**src/rtl/wave_pkg.sv**
```systemverilog
// rtl/wave_pkg.sv - shared constants, state enum and phase-to-index helper for wave_player
package wave_pkg;

    localparam int BITWIDTH = 9;
    localparam int DEPTH    = 360;
    localparam int ADDR_W   = 9;
    localparam int PHASE_W  = 24;
    localparam int DIV      = 4;
    localparam int DIV_W    = $clog2(DIV);

    localparam logic [ADDR_W-1:0]   DEPTH_A  = ADDR_W'(DEPTH);
    localparam logic [BITWIDTH-1:0] MIDSCALE = BITWIDTH'((1 << (BITWIDTH - 1)) - 1);

    typedef enum logic [1:0] {
        LOAD = 2'd0,
        PLAY = 2'd1,
        ERR  = 2'd2
    } state_e;

    // Top 16 phase bits scaled onto 0..DEPTH-1; the product's upper ADDR_W bits
    // are floor(p16 * DEPTH / 2^16), which is always below DEPTH.
    function automatic logic [ADDR_W-1:0] phase_to_index(input logic [PHASE_W-1:0] phase);
        logic [16+ADDR_W-1:0] prod;
        prod = {{ADDR_W{1'b0}}, phase[PHASE_W-1 -: 16]} * {16'b0, DEPTH_A};
        return prod[16 +: ADDR_W];
    endfunction

endpackage

```
**src/rtl/wave_ram.sv**
```systemverilog
// rtl/wave_ram.sv - DEPTH x BITWIDTH simple dual-port RAM with registered read
// Ports: clk; wr_en/wr_addr/wr_data write port; rd_en/rd_addr read request,
//        rd_data valid the cycle after rd_en and held while rd_en is low.
module wave_ram
    import wave_pkg::*;
(
    input  logic                clk,
    input  logic                wr_en,
    input  logic [ADDR_W-1:0]   wr_addr,
    input  logic [BITWIDTH-1:0] wr_data,
    input  logic                rd_en,
    input  logic [ADDR_W-1:0]   rd_addr,
    output logic [BITWIDTH-1:0] rd_data
);

    logic [BITWIDTH-1:0] mem [DEPTH];
    logic [BITWIDTH-1:0] rd_data_q;

    always_ff @(posedge clk) begin
        if (wr_en) begin
            mem[wr_addr] <= wr_data;
        end
        if (rd_en) begin
            rd_data_q <= mem[rd_addr];
        end
    end

    assign rd_data = rd_data_q;

endmodule

```
**src/rtl/wave_player.sv**
```systemverilog
// rtl/wave_player.sv - captures a waveform table and replays it with a DDS phase accumulator
// Optional macro WAVE_PLAYER_AMPLITUDE_EN adds the amp gain port and one output stage.
// Ports: clk, rst_n (async, active-low)
//        in_data/in_v/in_done : table load (in_data valid the cycle after in_v)
//        freq_word/freq_load  : phase increment, taken at the next sample tick
//        run                  : playback enable, 0 plays midscale
//        amp                  : unsigned gain (WAVE_PLAYER_AMPLITUDE_EN only)
//        out_sample/out_v     : DAC sample and new-sample strobe
//        ready/ovf/err        : table loaded / overflow (sticky) / short table (sticky)
module wave_player
    import wave_pkg::*;
(
    input  logic                clk,
    input  logic                rst_n,
    input  logic [BITWIDTH-1:0] in_data,
    input  logic                in_v,
    input  logic                in_done,
    input  logic [PHASE_W-1:0]  freq_word,
    input  logic                freq_load,
    input  logic                run,
`ifdef WAVE_PLAYER_AMPLITUDE_EN
    input  logic [7:0]          amp,
`endif
    output logic [BITWIDTH-1:0] out_sample,
    output logic                out_v,
    output logic                ready,
    output logic                ovf,
    output logic                err
);

    localparam logic [DIV_W-1:0] DIV_LAST = DIV_W'(DIV - 1);

    state_e              state_q, state_d;
    logic                in_v_q, in_v_d;
    logic [ADDR_W-1:0]   wr_addr_q, wr_addr_d;
    logic                ready_q, ready_d;
    logic                ovf_q, ovf_d;
    logic                err_q, err_d;
    logic [DIV_W-1:0]    div_q, div_d;
    logic [PHASE_W-1:0]  phase_q, phase_d;
    logic [PHASE_W-1:0]  freq_q, freq_d;
    logic [PHASE_W-1:0]  pend_q, pend_d;
    logic                pend_v_q, pend_v_d;
    logic [ADDR_W-1:0]   idx_q, idx_d;
    logic                v1_q, v1_d;     // stage 1: index registered
    logic                mid1_q, mid1_d; // stage 1 sample is forced midscale
    logic                v2_q, v2_d;     // stage 2: RAM data available
    logic                src_q, src_d;   // 1 = out sample comes from RAM

    logic                tick;
    logic                wr_en;
    logic                rd_en;
    logic [PHASE_W-1:0]  inc;
    logic [BITWIDTH-1:0] rd_data;
    logic [BITWIDTH-1:0] raw_sample;

    wave_ram u_ram (
        .clk     (clk),
        .wr_en   (wr_en),
        .wr_addr (wr_addr_q),
        .wr_data (in_data),
        .rd_en   (rd_en),
        .rd_addr (idx_q),
        .rd_data (rd_data)
    );

    always_comb begin
        state_d   = state_q;
        in_v_d    = in_v;
        wr_addr_d = wr_addr_q;
        ready_d   = ready_q;
        ovf_d     = ovf_q;
        err_d     = err_q;
        div_d     = div_q;
        phase_d   = phase_q;
        freq_d    = freq_q;
        pend_d    = pend_q;
        pend_v_d  = pend_v_q;
        idx_d     = idx_q;
        mid1_d    = mid1_q;
        src_d     = src_q;
        wr_en     = 1'b0;
        tick      = (state_q == PLAY) && (div_q == '0);
        // A frequency loaded before this tick takes effect at this tick.
        inc       = pend_v_q ? pend_q : freq_q;

        case (state_q)
            LOAD: begin
                if (in_v_q) begin
                    if (wr_addr_q < DEPTH_A) begin
                        wr_en     = 1'b1;
                        wr_addr_d = wr_addr_q + 1'b1;
                    end else begin
                        ovf_d = 1'b1;
                    end
                end
                // Completion is only judged once no strobe is in flight.
                if (in_done && !in_v_q && !in_v) begin
                    if (wr_addr_q == DEPTH_A) begin
                        state_d = PLAY;
                        ready_d = 1'b1;
                    end else begin
                        state_d = ERR;
                        err_d   = 1'b1;
                    end
                end
            end
            PLAY: begin
                div_d = (div_q == DIV_LAST) ? '0 : div_q + 1'b1;
            end
            default: begin
            end
        endcase

        if (tick) begin
            freq_d   = inc;
            pend_v_d = 1'b0;
            idx_d    = phase_to_index(phase_q);
            mid1_d   = !run;
            phase_d  = run ? phase_q + inc : '0;
        end
        // Placed after the tick so a load coinciding with a tick waits for the next one.
        if (freq_load) begin
            pend_d   = freq_word;
            pend_v_d = 1'b1;
        end

        v1_d = tick;
        v2_d = v1_q;
        if (v1_q) begin
            src_d = !mid1_q;
        end
        // Read only for real samples so rd_data holds between strobes.
        rd_en = v1_q && !mid1_q;
    end

    always_ff @(posedge clk or negedge rst_n) begin
        if (!rst_n) begin
            state_q   <= LOAD;
            in_v_q    <= 1'b0;
            wr_addr_q <= '0;
            ready_q   <= 1'b0;
            ovf_q     <= 1'b0;
            err_q     <= 1'b0;
            div_q     <= '0;
            phase_q   <= '0;
            freq_q    <= '0;
            pend_q    <= '0;
            pend_v_q  <= 1'b0;
            idx_q     <= '0;
            v1_q      <= 1'b0;
            mid1_q    <= 1'b1;
            v2_q      <= 1'b0;
            src_q     <= 1'b0;
        end else begin
            state_q   <= state_d;
            in_v_q    <= in_v_d;
            wr_addr_q <= wr_addr_d;
            ready_q   <= ready_d;
            ovf_q     <= ovf_d;
            err_q     <= err_d;
            div_q     <= div_d;
            phase_q   <= phase_d;
            freq_q    <= freq_d;
            pend_q    <= pend_d;
            pend_v_q  <= pend_v_d;
            idx_q     <= idx_d;
            v1_q      <= v1_d;
            mid1_q    <= mid1_d;
            v2_q      <= v2_d;
            src_q     <= src_d;
        end
    end

    assign raw_sample = src_q ? rd_data : MIDSCALE;

`ifdef WAVE_PLAYER_AMPLITUDE_EN
    localparam int PROD_W = BITWIDTH + 10;
    localparam logic signed [PROD_W-1:0] MID_S = PROD_W'(MIDSCALE);
    localparam logic signed [PROD_W-1:0] MAX_S = PROD_W'((1 << BITWIDTH) - 1);

    logic signed [BITWIDTH:0]   diff;
    logic signed [PROD_W-1:0]   prod;
    logic signed [PROD_W-1:0]   scaled;
    logic [BITWIDTH-1:0]        out_sample_q, out_sample_d;
    logic                       out_v_q, out_v_d;

    always_comb begin
        diff         = $signed({1'b0, raw_sample}) - $signed({1'b0, MIDSCALE});
        prod         = PROD_W'(diff) * $signed({{(PROD_W-8){1'b0}}, amp});
        scaled       = (prod >>> 8) + MID_S;
        out_v_d      = v2_q;
        out_sample_d = out_sample_q;
        if (v2_q) begin
            if (scaled[PROD_W-1]) begin
                out_sample_d = '0;
            end else if (scaled > MAX_S) begin
                out_sample_d = '1;
            end else begin
                out_sample_d = scaled[BITWIDTH-1:0];
            end
        end
    end

    always_ff @(posedge clk or negedge rst_n) begin
        if (!rst_n) begin
            out_sample_q <= MIDSCALE;
            out_v_q      <= 1'b0;
        end else begin
            out_sample_q <= out_sample_d;
            out_v_q      <= out_v_d;
        end
    end

    assign out_sample = out_sample_q;
    assign out_v      = out_v_q;
`else
    assign out_sample = raw_sample;
    assign out_v      = v2_q;
`endif

    assign ready = ready_q;
    assign ovf   = ovf_q;
    assign err   = err_q;

endmodule

```
**config.mk**
```make
export PLATFORM = ihp-sg13g2
export DESIGN_NAME = wave_player
export DESIGN_NICKNAME = d
export VERILOG_FILES = /design/src/rtl/wave_pkg.sv /design/src/rtl/wave_ram.sv /design/src/rtl/wave_player.sv
export SDC_FILE = /design/constraint.sdc
export NUM_CORES = 2
export LEC_CHECK = 0
export BUFFER_PORTS_ARGS = -buffer_cell sg13g2_buf_4
export CAP_MARGIN = 20
export CORE_AREA = 20 20 953 956
export DETAILED_ROUTE_END_ITERATION = 8
export DIE_AREA = 0 0 973 976
export SYNTH_ARGS = -nofsm -noshare
export SYNTH_HDL_FRONTEND = slang
export SYNTH_SLANG_ARGS = --single-unit
```
**constraint.sdc**
```tcl
create_clock -name clk -period 6.4 [get_ports clk]
set_input_delay 0.32 -clock clk [delete_from_list [all_inputs] [get_ports clk]]
set_output_delay 0.32 -clock clk [all_outputs]
set_load 0.03 [all_outputs]
```
==> summary.md <==
| Metric | Value |
|---|---|
| Metal4 global-route usage | 0.0403% |
| Failing checks | max-fanout violations |
| 1st-iter DRT viols | 3900 |
| Maximum clock frequency | about 260 MHz |
| # DRC | 0 |
| Worst setup path category | reg2reg |
| Register area share after synthesis | a little under three fifths |
| RePlAce Congestion | around 0.48 |
| Largest fanout on the critical path | 8 |
| Critical Path AT | roughly 4300 ps |
| Tot GR Track Use | roughly 7.8% |
| FF-to-FF setup slack | 2510 ps |
| Detailed Routing Iterations Pass 1 | 5 |
| Final Cycle Share | approximately three fifths |
| Clock sinks | approximately 3400 |
| Outcome | finished with violations |
| RSZ-0062 raised after global routing | no |
| Sw Pwr | a little over 8 mW |
| Worst skew pair latency | ~530 ps |
| Multi-input logic area | between 100000 and 150000 sq um |
| Site row count | 246 |
| Clk buf depth | 4 |
| CP endpoint kind | register |
| Die Ht | 976 microns |
| Layout cell share with drive strength beyond 1 | 4.32% |
| Top Ports | between 50 and 60 |
| Drt via density | approximately 6.2 |
| First-pass GRT wire length | 850000 microns |
| Vias | 89800 |
| Crit. Startpoint | idx_q[2]$_DFFE_PN0P_ |
| Crit path required time | just under 7000 ps |
| Headroom to the max-slew limit | 30.5% |
| Post-DP HPWL | roughly 440000 microns |
| Initial core utilization | about a third |
| Clock Pin Slew Worst Setup and Hold Paths | approximately 30 ps |
| Final hold viol count | 0 |
| Cell-internal power | 41.9 mW |
| Peak VDD IR | a little under 0.008 V |
| Synth top area share | 57.4% |
| Initial antenna violation count | 26 |
| Reg-to-Reg End | u_ram.rd_data[3]$_DFFE_PP_ |
| Clock root cell | buf_16 |
| Max-slew violation count | 0 |
| Final min period | ~3900 ps |
| Nets | 14400 |
| Seq pwr share | between 50% and 60% |
| Grt Metal2 use | around 18% |
| Reg-to-reg startpoint | idx_q[2]$_DFFE_PN0P_ |
| Worst Reg-to-Reg Cells | 16 |
| Die ar. | between 900000 and 1000000 sq um |
| Core ar. | 867000 sq um |
| Syn avg cell area | between 20 and 30 sq um |
| Synth top area cells | dfrbpq_1 (57%), mux2_1 (21%), mux4_1 (14%), buf_1 (2.4%), buf_2 (0.89%) |
| Setup TNS Final | 0 ps |
| Netlist Area Pre-Place | between 200000 and 300000 sq um |
| Gate power share | 5.0% |
| Min-Delay Path Class | reg2reg |
| Fin area | roughly 340000 sq um |
| Pins over their fanout limit | 6 |
| Final ANT Viol Nets | 0 |
| Post-DP Area | between 300000 and 400000 sq um |
| Synth area leader | dfrbpq_1 |
| Synth warn | 1 |
| Clock power share | a little over a third |
| Taps Inserted | 0 |
| FF/Latch Area | ~160000 sq um |
| Gr busiest metal | Metal2 |
| Fill cells | roughly 50000 |
| Max-cap violations | 0 |
| LEAKAGE | 35600 nW |
| CP Capture Point | u_ram.rd_data[3]$_DFFE_PP_ |
| # setup viols final | 0 |
| Synth cell types | 39 |
| Wirelength per Cell | 41.2 microns |
| Final Skew | ~16 ps |
| Sw frac | 16.5% |
| TritonCTS clock tree | done |
| PortBufs | about 50 |
| CTS Buf Count | just under 500 |
| Pwr per Cell Area | about 150 nW/um^2 |
| Grt ovf | 0 |
| Least-Margin Pin Slew | between 1500 and 2000 ps |
| Most common flop cell mapped by yosys | dfrbpq_1 |
| Grt Metal3 use | roughly 14% |
| Synthesis-to-layout area growth | 17.2% |
| Total length of routed wires | about 600000 microns |
| Largest net degree at the start of global routing | 17 |
| Seq cells post-synth | roughly 3400 |
| CTS H-tree depth | 6 |
| Die Width | between 900 and 1000 microns |
| Post-CTS setup buffers | 0 |
| Number of global-route vias before repair | a little under 100k |
| Cell count after synthesis | 10300 |
| Type of origin of the critical path | register |
critical path, cell delays in order (launching register included):
cell and delay [ps]:
dfrbpq_1 560, buf_8 230, buf_2 170, buf_2 270, buf_2 250, buf_2 230
buf_1 350, buf_1 290, mux4_1 290, mux4_1 230, mux2_1 200, nor2_1 110
a21oi_1 80, a21oi_1 220, nand2_1 110, o21ai_1 60, o21ai_1 80
layer usage:
layer   wire (microns)  vias to the layer above
Metal5             236                        -
Metal4            7640                        8
Metal3          286000                      856
Metal2          299000                    42500
Metal1               -                    46400
state kept, by name, indices dropped and copies added, names as in the netlist:
name           flops
div_q              2
v1_q               1
freq_q            24
err                1
src_q              1
wr_addr_q          9
u_ram.mem       3240
phase_q           24
pend_v_q           1
out_v              1
ready              1
mid1_q             1
ovf                1
idx_q              9
state_q            2
pend_q            24
u_ram.rd_data      9
in_v_q             1
area by class of cell:
class / instances / share of cell area, %
tie: 3249 / 7.03
timing repair buffer: 1530 / 3.59
antenna: 12 / 0.0195
sequential: 3352 / 49.0
multi-input combinational: 5699 / 33.3
clock buffer: 517 / 6.99
inverter: 38 / 0.0622
cell usage in the layout (no fill, tap or decap), types with 21 or more instances in the layout:
master         synthesis  routed
a21o_1                22      22
a21oi_1              127     127
a221oi_1              25      25
and2_1                27      27
buf_1                935    1393
buf_16                 1     517
buf_2                281      33
buf_4                 15      57
dfrbpq_1            3352    3352
dlygate4sd3_1          0      44
inv_1                 37      37
mux2_1              3340    3340
mux4_1              1032    1032
nand2_1              325     325
nand2b_1              64      64
nor2_1               297     297
nor2b_1               58      58
nor3_1                21      21
o21ai_1              151     151
or2_1                 28      28
tiehi                  1    3249
xnor2_1               72      72
power by group through the flow:
| stage | Combinational, mW | Sequential, mW | Clock (mW) |
|---|---|---|---|
| global route | 2.74 | 29.7 | 18.9 |
| detailed placement | 2.46 | 29.8 | 0 |
| floorplan | 1.50 | 29.7 | 0 |
| finish | 2.50 | 29.6 | 18.1 |
| CTS | 2.50 | 29.6 | 18.1 |
| global placement | 2.44 | 29.8 | 0 |
cells by family after synthesis:
group                     share of synthesized area [%]
DFF                                                57.4
other                                           0.00254
muxes                                              34.9
buffers and inverters                              3.52
xor gates and xnor gates                          0.452
and+or+nand+nor                                    2.50
AOI/OAI and AO/OA                                  1.19
what timing repair did:
item	CTS	global route
resized for setup	0	0
hold endpoints to repair	88	0
hold buffers	44	0
metrics by stage:
step / hold WS (ps) / std cells / util, % / power, mW / setup WS [ps]
after floorplan: 204 / 13600 / - / 31.2 / 4130
after detailed placement: 233 / 13800 / 35.9 / 32.3 / 2460
after global placement: 236 / 13800 / 35.9 / 32.2 / 2490
final: 232 / 14400 / 38.7 / 50.3 / 2510
after global routing: 55.7 / 14400 / 38.7 / 51.3 / 2300
after CTS: 17.8 / 14400 / 38.7 / 50.2 / 2470
cells in the mapped netlist, types with 17 or more instances:
library cell,instances
nand2_1,325
mux4_1,1032
xnor2_1,72
mux2_1,3340
a21o_1,22
a22oi_1,17
nand2b_1,64
nor2_1,297
and2_1,27
or2_1,28
or3_1,20
buf_1,935
nand3_1,20
nor3_1,21
o21ai_1,151
xor2_1,17
nor2b_1,58
a221oi_1,25
inv_1,37
buf_2,281
a21oi_1,127
dfrbpq_1,3352
how the worst min path moves through the flow:
stage | from | end | slack, ps | depth (start not counted)
after global placement | v1_q$_DFF_PN0_ | out_v$_DFF_PN0_ | 240 | 0
after CTS | in_data[0] | u_ram.mem[279][0]$_DFFE_PP_ | 20 | 3
after floorplan | v1_q$_DFF_PN0_ | out_v$_DFF_PN0_ | 200 | 0
after global routing | in_v | in_v_q$_DFF_PN0_ | 60 | 2
final | v1_q$_DFF_PN0_ | out_v$_DFF_PN0_ | 230 | 0
after detailed placement | v1_q$_DFF_PN0_ | out_v$_DFF_PN0_ | 230 | 0
Power figures use the tool's default switching activity.
